**config.mk**
```make
export PLATFORM = asap7
export DESIGN_NAME = pipeline_hazard_ctrl
export DESIGN_NICKNAME = d
export VERILOG_FILES = /design/src/rtl/pipeline_hazard_ctrl.sv
export SDC_FILE = /design/constraint.sdc
export NUM_CORES = 1
export LEC_CHECK = 0
export ABC_AREA = 0
export BUFFER_PORTS_ARGS = -buffer_cell BUFx2_ASAP7_75t_R
export CAP_MARGIN = 10
export CELL_PAD_IN_SITES_DETAIL_PLACEMENT = 1
export CELL_PAD_IN_SITES_GLOBAL_PLACEMENT = 2
export CORE_MARGIN = 0.5
export CORE_UTILIZATION = 19
export CORNER = BC
export CTS_BUF_LIST = BUFx4_ASAP7_75t_R BUFx8_ASAP7_75t_R
export DETAILED_ROUTE_END_ITERATION = 7
export GPL_ROUTABILITY_DRIVEN = 1
export PLACE_DENSITY = 0.76
export SLEW_MARGIN = 20
export SYNTH_ARGS = -nofsm -noshare
export SYNTH_HDL_FRONTEND = slang
export SYNTH_SLANG_ARGS = --single-unit
export TNS_END_PERCENT = 30
```
**constraint.sdc**
```tcl
# times in ps, capacitances in fF
create_clock -name clk -period 130 [get_ports clk]
set_input_delay 6.5 -clock clk [delete_from_list [all_inputs] [get_ports clk]]
set_output_delay 6.5 -clock clk [all_outputs]
set_load 0.5 [all_outputs]
```
**src/rtl/pipeline_hazard_ctrl.sv**
```systemverilog
// Load-use hazard detection plus stall/flush sequencing FSM for the in-order pipeline.
// Optional macro HAZARD_PERF_CNT_EN adds saturating stall/flush performance counters.
module pipeline_hazard_ctrl #(
    parameter int LOAD_LATENCY = 2,
    parameter int FLUSH_CYCLES = 1,
    parameter int REG_AW       = 5
) (
    input  logic              clk,
    input  logic              rst,
    input  logic [REG_AW-1:0] id_rs1_i,
    input  logic              id_rs1_used_i,
    input  logic [REG_AW-1:0] id_rs2_i,
    input  logic              id_rs2_used_i,
    input  logic [REG_AW-1:0] ex_rd_i,
    input  logic              ex_is_load_i,
    input  logic              ex_redirect_i,
    output logic              stall_from_ld_2clk_o,
    output logic              stall_from_ld_1clk_o,
    output logic              flush_o,
    output logic              pc_hold_o,
`ifdef HAZARD_PERF_CNT_EN
    output logic [31:0]       perf_stall_cnt_o,
    output logic [31:0]       perf_flush_cnt_o,
`endif
    output logic [1:0]        ctrl_state_o
);

    typedef enum logic [1:0] {
        IDLE   = 2'd0,
        HOLD1  = 2'd1,
        FLUSH2 = 2'd2
    } state_t;

    state_t state, state_next;
    logic   hazard;
    logic   redirect_next_flush;

    // x0 is hard-wired zero, so a load targeting it can never feed a consumer.
    assign hazard = ex_is_load_i && (ex_rd_i != '0) &&
                    ((id_rs1_used_i && (id_rs1_i == ex_rd_i)) ||
                     (id_rs2_used_i && (id_rs2_i == ex_rd_i)));

    assign redirect_next_flush = (FLUSH_CYCLES == 2);

    always_ff @(posedge clk) begin
        if (!rst) begin
            state <= IDLE;
        end else begin
            state <= state_next;
        end
    end

    always_comb begin
        state_next           = IDLE;
        stall_from_ld_2clk_o = 1'b0;
        stall_from_ld_1clk_o = 1'b0;
        flush_o              = 1'b0;
        case (state)
            IDLE: begin
                if (ex_redirect_i) begin
                    flush_o    = 1'b1;
                    state_next = redirect_next_flush ? FLUSH2 : IDLE;
                end else if (hazard) begin
                    if (LOAD_LATENCY == 2) begin
                        stall_from_ld_2clk_o = 1'b1;
                        state_next           = HOLD1;
                    end else begin
                        stall_from_ld_1clk_o = 1'b1;
                    end
                end
            end
            HOLD1: begin
                // A redirect here kills the stalled instruction, so the stall is dropped.
                if (ex_redirect_i) begin
                    flush_o    = 1'b1;
                    state_next = redirect_next_flush ? FLUSH2 : IDLE;
                end else begin
                    stall_from_ld_1clk_o = 1'b1;
                end
            end
            FLUSH2: begin
                flush_o = 1'b1;
            end
            default: begin
                state_next = IDLE;
            end
        endcase
    end

    assign pc_hold_o    = stall_from_ld_2clk_o | stall_from_ld_1clk_o;
    assign ctrl_state_o = state;

`ifdef HAZARD_PERF_CNT_EN
    logic [31:0] perf_stall_q;
    logic [31:0] perf_flush_q;

    always_ff @(posedge clk) begin
        if (!rst) begin
            perf_stall_q <= '0;
            perf_flush_q <= '0;
        end else begin
            if (pc_hold_o && (perf_stall_q != '1)) begin
                perf_stall_q <= perf_stall_q + 32'd1;
            end
            // Count accepted redirects only, not the trailing FLUSH2 cycle.
            if (flush_o && (state != FLUSH2) && (perf_flush_q != '1)) begin
                perf_flush_q <= perf_flush_q + 32'd1;
            end
        end
    end

    assign perf_stall_cnt_o = perf_stall_q;
    assign perf_flush_cnt_o = perf_flush_q;
`endif

endmodule

```
==> results_dict.tcl, run 1 <==
set metrics [dict create \
    synthXorXnorAreaFrac_pct 46.7 \
    power.clock.fraction_pct 0 \
    postCtsHoldBufs 0 \
    dp_wirelength_um 79.6 \
    leakagePower_nw 4.57 \
    totalNegativeSetupSlack_ps 0 \
    syn2layout_area_growth_pct 93.8 \
    design.core.area_um2 17.1 \
    gr-usage-all-layers_pct 3.88 \
    largest_vdd_supply_drop_mv 2.00 \
    post_placement_setup_slack_ps -5.25 \
    floorplan.initialDensity_pct 20.5 \
    filler_cell_count 123 \
    crit_path_max_fanout 3 \
    synth_top_area_share_pct 36.7 \
    grt-busiest-layer "M3" \
    synth-adder-area-share_pct 0 \
    syn-cell-area_um2 3.50 \
    global_route.usage.m3_pct 8.72 \
    placed_cells_incl_taps 81 \
    timing_worst_setup_path_type "in2out" \
    numPortBuffers 25 \
    grt_setup_unrepaired "true" \
    post_route_cells_drive_above_1_share_pct 74.5 \
    clkLatencyLatePin_ps 0.05 \
    drv_cap 0 \
    layout.cells.non_filler 81 \
    vias_per_cell 4.06 \
    timing.hold.worst.start "rst" \
    ys_top_cells_by_area "XNOR2x2, XNOR2x1, AND4x1, AND5x2, DFFHQNx1" \
    cp-end-kind "output port" \
    seq_power_share_pct 19.0 \
    fp.dieArea_um2 28.0 \
    routedWlPerCell_um 1.02 \
    cts.clk_slew.worst_paths_ps 0.2 \
    run_status "completed" \
    max_slew_margin_pct 88.5 \
    final_replace_weighted_congestion 0.482 \
    die_x_um 5.29 \
    drt_first_pass_iters 1 \
    synth_area_leader_cell "XNOR2x2" \
    hold-worst-slack_ps 29.1 \
    power_report.internal_total_mw 0.0501 \
    ios 27 \
    p_per_area_nw_per_um2 9490 \
    setup_viol 0 \
    fin_skew_ps 0 \
    yosys.area_share.simple_pct 31.3 \
    grt_max_degree 6 \
    switching_power_mw 0.0142 \
    routed_wirelength_um 83 \
    post-route-period-util_pct 98.8 \
    design_power_total_mw 0.0644 \
    cp.arrival_ps 122 \
    syn_nets 48 \
    grt_pass1_vias 351 \
    worstSetupStartpoint "id_rs2_i[1]" \
    synthesis.instances 27 \
    yosysWarningCount 1 \
    insertedDiodeCount 0 \
    mostFrequentLayoutCell "BUFx2" \
    number_of_buffers_added_for_setup_after_cts 0 \
    finalMaxSlewViolations 0 \
    cp.required_ps 124 \
    post_synthesis_compound_gate_area_fraction_pct 5.83 \
    largest_reg_flops 1 \
    m2_usage_pct 7.45 \
    portion_of_the_post_synthesis_area_used_by_sequential_elements_pct 8.33 \
    post-route-drc-count 0 \
    most_used_cells_in_the_layout_excluding_fill_and_tap_cells "BUFx2, XNOR2x2, AND4x1, BUFx3" \
    finalCriticalPeriod_ps 128 \
    synth.distinct_cells 14 \
    gr-total-overflow 0 \
    die_height_um 5.29 \
    global_route_wire_length_before_repair_um 143 \
    power.share.switching_pct 22.1 \
    layout_setup_ws_ps 1.53 \
    ys_seq_elements 1 \
    combinational_family_with_the_most_area_after_synthesis "XOR/XNOR gates" \
    max_clock_freq_mhz 7780 \
    power.combinational.fraction_pct 81.0 \
    drt.antenna.violating_nets 0 \
    use_m4_pct 2.32 \
    holdCritPathClass "in2reg" \
    detailedRoute.firstIterationViolations 0 \
    transition_at_the_pin_with_the_smallest_max_transition_slack_ps 37.0 \
    ff_to_ff_start "ctrl_state_o[0]" \
    avgSynthCellArea_um2 0.130 \
    placementRows 15 \
    vias 329 \
    finalHoldViolations 0 \
    worst_setup_path_start_kind "primary input" \
    fin_nets 74 \
]
==> area by class of cell <==
type / count / area [um^2] / share of cell area [%]
Multi-Input combinational cell: 21 / 2.93 / 43.2
Timing Repair Buffer: 26 / 2.55 / 37.6
Tap cell: 30 / 0.875 / 12.9
Sequential cell: 1 / 0.292 / 4.30
Inverter: 2 / 0.0875 / 1.29
Tie cell: 1 / 0.0437 / 0.645
==> cells in the mapped netlist <==
| cell type | instances |
|---|---|
| AND4x2 | 1 |
| OR5x1 | 1 |
| XNOR2x1 | 2 |
| NOR2x1 | 1 |
| AO21x1 | 1 |
| AND5x2 | 1 |
| DFFHQNx1 | 1 |
| AND2x2 | 2 |
| TIELOx1 | 1 |
| XNOR2x2 | 8 |
| AND4x1 | 3 |
| AO32x1 | 1 |
| BUFx2 | 2 |
| INVx1 | 2 |
==> final timing paths <==
kind,end,slack (ps),cells past startpoint
setup / recovery,stall_from_ld_2clk_o,2,6
hold / removal,ctrl_state_o[0],29,2
setup reg to reg,ctrl_state_o[0],40,1
hold reg to reg,ctrl_state_o[0],53,1
==> routing by layer <==
metal | wire length [um] | share of wire (%) | vias up
M6 | 0 | 0 | 0
M5 | 1 | 1.2 | 0
M7 | 0 | 0 | -
M2 | 29 | 35 | 154
M4 | 13 | 16 | 5
M1 | - | - | 139
M3 | 38 | 46 | 31
==> power groups by stage <==
stage	registers, mW	clock network, mW	logic (mW)
6_report	0.0122	0	0.0522
3_3_place_gp	0.0122	0	0.0450
2_1_floorplan	0.0122	0	0.0253
4_1_cts	0.0122	0	0.0495
3_5_place_dp	0.0122	0	0.0453
5_1_grt	0.0122	0	0.0542
==> through the flow <==
step	area, um^2	util, %
2_1_floorplan	3.50	-
3_3_place_gp	6.14	36.0
3_5_place_dp	6.14	36.0
4_1_cts	6.52	38.2
5_1_grt	6.78	39.7
6_report	6.78	39.7
==> cells by family after synthesis <==
family / after synthesis
AOI/OAI and AO/OA: 2
xor gates and xnor gates: 10
buffers and inverters: 4
DFF: 1
other: 1
and+or+nand+nor: 9
==> critical path, cell delays in order <==
cell	delay, ps
BUFx2	11
XNOR2x2	20
AND4x1	20
AO32x1	25
AND4x2	27
BUFx3	12
==> timing repair <==
action	CTS	global route
setup endpoints to repair	2	2
pin swaps	7	4
gates resized for setup	17	3
No activity file was read; power rests on OpenSTA's default activity.
==> run 2, diff against run 1 <==
--- a/config.mk
+++ b/config.mk
@@ -17,6 +17,7 @@
 export DETAILED_ROUTE_END_ITERATION = 7
 export GPL_ROUTABILITY_DRIVEN = 1
 export PLACE_DENSITY = 0.76
+export SETUP_SLACK_MARGIN = 15.0
 export SLEW_MARGIN = 20
 export SYNTH_ARGS = -nofsm -noshare
 export SYNTH_HDL_FRONTEND = slang
==> results_dict.tcl, run 2 (synthesis results as in run 1) <==
set metrics [dict create \
    max_clock_freq_mhz 7780 \
    final_core_util_pct 39.9 \
    global_route_wire_length_before_repair_um 143 \
    number_of_buffers_added_for_setup_after_cts 0 \
    post-route-period-util_pct 98.8 \
    routed_wirelength_um 82 \
    insertedDiodeCount 0 \
    p_per_area_nw_per_um2 9510 \
    gr-total-overflow 0 \
    cp-end-kind "output port" \
    hold-worst-slack_ps 29.1 \
    routedWlPerCell_um 1.01 \
    fin_nets 74 \
    post_route_cells_drive_above_1_share_pct 74.5 \
    critical-path-slowest-cell "AND4x2" \
    grt-busiest-layer "M3" \
    cp_cell_sequence "BUFx2, XNOR2x2, AND4x1, AO32x1, AND4x2, BUFx3" \
    die_height_um 5.29 \
    max_slew_margin_pct 88.5 \
    filler_cell_count 122 \
    drv_cap 0 \
    floorplan.initialDensity_pct 20.5 \
    post-route-drc-count 0 \
    syn2layout_area_growth_pct 94.6 \
    leakagePower_nw 4.61 \
    use_m4_pct 2.32 \
    postCtsHoldBufs 0 \
    grt_setup_unrepaired "true" \
    vias 329 \
    post_placement_setup_slack_ps -5.25 \
    m2_usage_pct 7.45 \
    run_status "completed" \
    dp_wirelength_um 79.6 \
    final_replace_weighted_congestion 0.482 \
    worst_setup_path_start_kind "primary input" \
    ios 27 \
    timing_worst_setup_path_type "in2out" \
    crit_path_max_fanout 3 \
    holdCritPathClass "in2reg" \
    drt.antenna.violating_nets 0 \
    cp.arrival_ps 122 \
    largest_vdd_supply_drop_mv 1.99 \
    most_used_cells_in_the_layout_excluding_fill_and_tap_cells "BUFx2, XNOR2x2, AND4x1, BUFx6f, BUFx3" \
    grt_pass1_vias 351 \
    cp_num_buf_inv 2 \
    fin_skew_ps 0 \
    cts.clk_slew.worst_paths_ps 0.2 \
    mostFrequentLayoutCell "BUFx2" \
    setup_viol 0 \
    crit_path_leading_delay_family "simple AND/OR/NAND/NOR gates" \
    drt_first_pass_iters 1 \
    largest_reg_flops 1 \
    cp.required_ps 124 \
    numPortBuffers 25 \
    worst_path_largest_cell_delay_ps 27 \
    clkLatencyLatePin_ps 0.05 \
    placementRows 15 \
    finalCriticalPeriod_ps 128 \
    fp.dieArea_um2 28.0 \
    layout_setup_ws_ps 1.53 \
    design.core.area_um2 17.1 \
    vias_per_cell 4.06 \
    die_x_um 5.29 \
    transition_at_the_pin_with_the_smallest_max_transition_slack_ps 37.0 \
    gr-usage-all-layers_pct 3.88 \
    global_route.usage.m3_pct 8.72 \
    grt_max_degree 6 \
    detailedRoute.firstIterationViolations 0 \
    finalMaxSlewViolations 0 \
    finalHoldViolations 0 \
]
-- run 2: layer usage --
metal | vias up | routed length [um] | share of wire, %
M3 | 31 | 38 | 46
M2 | 154 | 28 | 34
M5 | 0 | 1 | 1.2
M6 | 0 | 0 | 0
M4 | 5 | 13 | 16
M1 | 139 | - | -
M7 | - | 0 | 0
-- run 2: area by class of cell --
class | instances | area, um^2 | share of cell area [%]
inverter | 2 | 0.0875 | 1.28
multi-input combinational | 21 | 2.93 | 43.0
sequential | 1 | 0.292 | 4.28
tap | 30 | 0.875 | 12.8
tie | 1 | 0.0437 | 0.642
timing repair buffer | 26 | 2.58 | 37.9
-- run 2: timing repair --
| action | in CTS | in global routing |
|---|---|---|
| endpoints found under the hold margin | 0 | 0 |
| gates resized for setup | 20 | 1 |
| setup endpoints to repair | 3 | 3 |
| pin swaps | 7 | 3 |
-- run 2: metrics by stage --
step / cell area (um^2) / TNS, ps / std cells / total power [mW]
after floorplan: 3.50 / 0 / 27 / 0.0375
after CTS: 6.69 / 0 / 81 / 0.0639
after detailed placement: 6.14 / -9.42 / 81 / 0.0575
after global routing: 6.81 / -2.51 / 81 / 0.0668
final: 6.81 / 0 / 81 / 0.0648
after global placement: 6.14 / -8.68 / 81 / 0.0572
-- run 2: worst paths after layout --
check / from / to / slack [ps] / cells past startpoint
worst max register to register: ctrl_state_o[0] / ctrl_state_o[0] / 40 / 1
worst min-delay path: rst / ctrl_state_o[0] / 29 / 2
worst min register to register: ctrl_state_o[0] / ctrl_state_o[0] / 53 / 1
worst max-delay path: id_rs2_i[1] / stall_from_ld_2clk_o / 2 / 6
-- run 2: power by group --
group | leakage (nW) | internal [mW] | switching, mW
sequential | 0.165 | 0.0121 | 0.000112
combinational | 4.45 | 0.0384 | 0.0141
clock | 0 | 0 | 0
==> run 3, diff against run 2 <==
--- a/config.mk
+++ b/config.mk
@@ -8,15 +8,13 @@
 export ABC_AREA = 0
 export BUFFER_PORTS_ARGS = -buffer_cell BUFx2_ASAP7_75t_R
 export CAP_MARGIN = 10
-export CELL_PAD_IN_SITES_DETAIL_PLACEMENT = 1
-export CELL_PAD_IN_SITES_GLOBAL_PLACEMENT = 2
-export CORE_MARGIN = 0.5
-export CORE_UTILIZATION = 19
+export CORE_AREA = 0.5 0.5 4.6 4.8
 export CORNER = BC
 export CTS_BUF_LIST = BUFx4_ASAP7_75t_R BUFx8_ASAP7_75t_R
 export DETAILED_ROUTE_END_ITERATION = 7
+export DIE_AREA = 0 0 5.1 5.3
 export GPL_ROUTABILITY_DRIVEN = 1
-export PLACE_DENSITY = 0.76
+export PLACE_DENSITY = 0.49
 export SETUP_SLACK_MARGIN = 15.0
 export SLEW_MARGIN = 20
 export SYNTH_ARGS = -nofsm -noshare
==> results_dict.tcl, run 3 (synthesis results as in run 1) <==
set metrics [dict create \
    max_slew_margin_pct 88.5 \
    routedWlPerCell_um 0.877 \
    grt_max_degree 6 \
    transition_at_the_pin_with_the_smallest_max_transition_slack_ps 36.8 \
    routed_wl_m3_um 32 \
    routed_wirelength_um 71 \
    cp-end-kind "output port" \
    mostFrequentLayoutCell "BUFx2" \
    setup_viol 0 \
    finalMaxSlewViolations 0 \
    cp.arrival_ps 120 \
    cts.clk_slew.worst_paths_ps 0.1 \
    syn2layout_area_growth_pct 96.3 \
    drt_first_pass_iters 1 \
    leakagePower_nw 4.67 \
    clkLatencyLatePin_ps 0.04 \
    p_per_area_nw_per_um2 9500 \
    crit_path_max_fanout 3 \
    largest_reg_flops 1 \
    postCtsHoldBufs 0 \
    most_used_cells_in_the_layout_excluding_fill_and_tap_cells "BUFx2, XNOR2x2, BUFx3, AND4x1, BUFx6f" \
    largest_vdd_supply_drop_mv 1.86 \
    worst_setup_path_start_kind "primary input" \
    finalCriticalPeriod_ps 126 \
    cp.required_ps 124 \
    numPortBuffers 25 \
    finalHoldViolations 0 \
    die_height_um 5.30 \
    gr-usage-all-layers_pct 3.31 \
    r2r_setup_slack_ps 40 \
    design.core.area_um2 16.4 \
    layout.cells.non_filler 81 \
    grt_pass1_vias 379 \
    post-route-drc-count 0 \
    final_replace_weighted_congestion 0.480 \
    fin_skew_ps 0 \
    drt.antenna.violating_nets 0 \
    detailedRoute.firstIterationViolations 0 \
    routed-wl-m4_um 11 \
    run_status "completed" \
    global_route_wire_length_before_repair_um 118 \
    die_x_um 5.10 \
    placed_cells_incl_taps 81 \
    fin_nets 74 \
    post_route_cells_drive_above_1_share_pct 74.5 \
    vias 331 \
    fp.dieArea_um2 27.0 \
    wl_m2_um 23 \
    insertedDiodeCount 0 \
    placementRows 15 \
    floorplan.initialDensity_pct 21.3 \
    post-route-period-util_pct 97.2 \
    ios 27 \
    grt_setup_unrepaired "true" \
    totalNegativeSetupSlack_ps 0 \
    vias_per_cell 4.09 \
    gr-total-overflow 0 \
    dp_wirelength_um 68.6 \
    timing_worst_setup_path_type "in2out" \
    drv_cap 0 \
    holdCritPathClass "in2reg" \
    max_clock_freq_mhz 7920 \
]
-- run 3: through the flow --
step	hold WS (ps)	total power [mW]	util, %	setup WS, ps	cell area (um^2)
6_report	26.8	0.0653	41.9	3.68	6.87
5_1_grt	26.9	0.0672	41.9	0.241	6.87
4_1_cts	26.9	0.0651	41.6	2.49	6.82
3_5_place_dp	27.0	0.0571	37.4	-3.38	6.14
3_3_place_gp	26.9	0.0571	37.4	-3.53	6.14
2_1_floorplan	13.8	0.0375	-	16.6	3.50
-- run 3: report_power, final --
| group | switching (mW) | internal, mW | total (mW) |
|---|---|---|---|
| clock network | 0 | 0 | 0 |
| logic | 0.0139 | 0.0391 | 0.0531 |
| registers | 0.000111 | 0.0121 | 0.0122 |
| total | 0.0140 | 0.0512 | 0.0653 |
-- run 3: path summary, 6_finish.rpt --
path,depth (start not counted),endpoint,from
worst min-delay path,2,ctrl_state_o[0],rst
worst max register to register,1,ctrl_state_o[0],ctrl_state_o[0]
worst max-delay path,6,stall_from_ld_2clk_o,ex_rd_i[2]
worst min register to register,1,ctrl_state_o[0],ctrl_state_o[0]
-- run 3: repair_timing --
item | CTS | global route
resized for setup | 22 | 2
endpoints found under the setup margin | 3 | 3
pin swaps | 9 | 4
setup buffers | 0 | 0
-- run 3: layout make-up --
type	count	area [um^2]
Fill cell	90	9.54
Multi-Input combinational cell	21	2.93
Timing Repair Buffer	26	2.64
Tap cell	30	0.875
Sequential cell	1	0.292
Inverter	2	0.0875
Tie cell	1	0.0437
-- run 3: critical path, stage by stage --
cell     delay [ps]
BUFx12f          10
XNOR2x2          20
AND4x1           20
AO32x1           24
AND4x2           26
BUFx3            12
-- run 3: per-layer routing --
| layer | part of all wire [%] | global-route usage (%) | vias to the layer above |
|---|---|---|---|
| M7 | 0 | 0 | - |
| M6 | 0 | 0 | 0 |
| M5 | 4.2 | 0.499 | 0 |
| M4 | 15 | 1.42 | 12 |
| M3 | 45 | 7.34 | 27 |
| M2 | 32 | 6.60 | 153 |
| M1 | - | - | 139 |
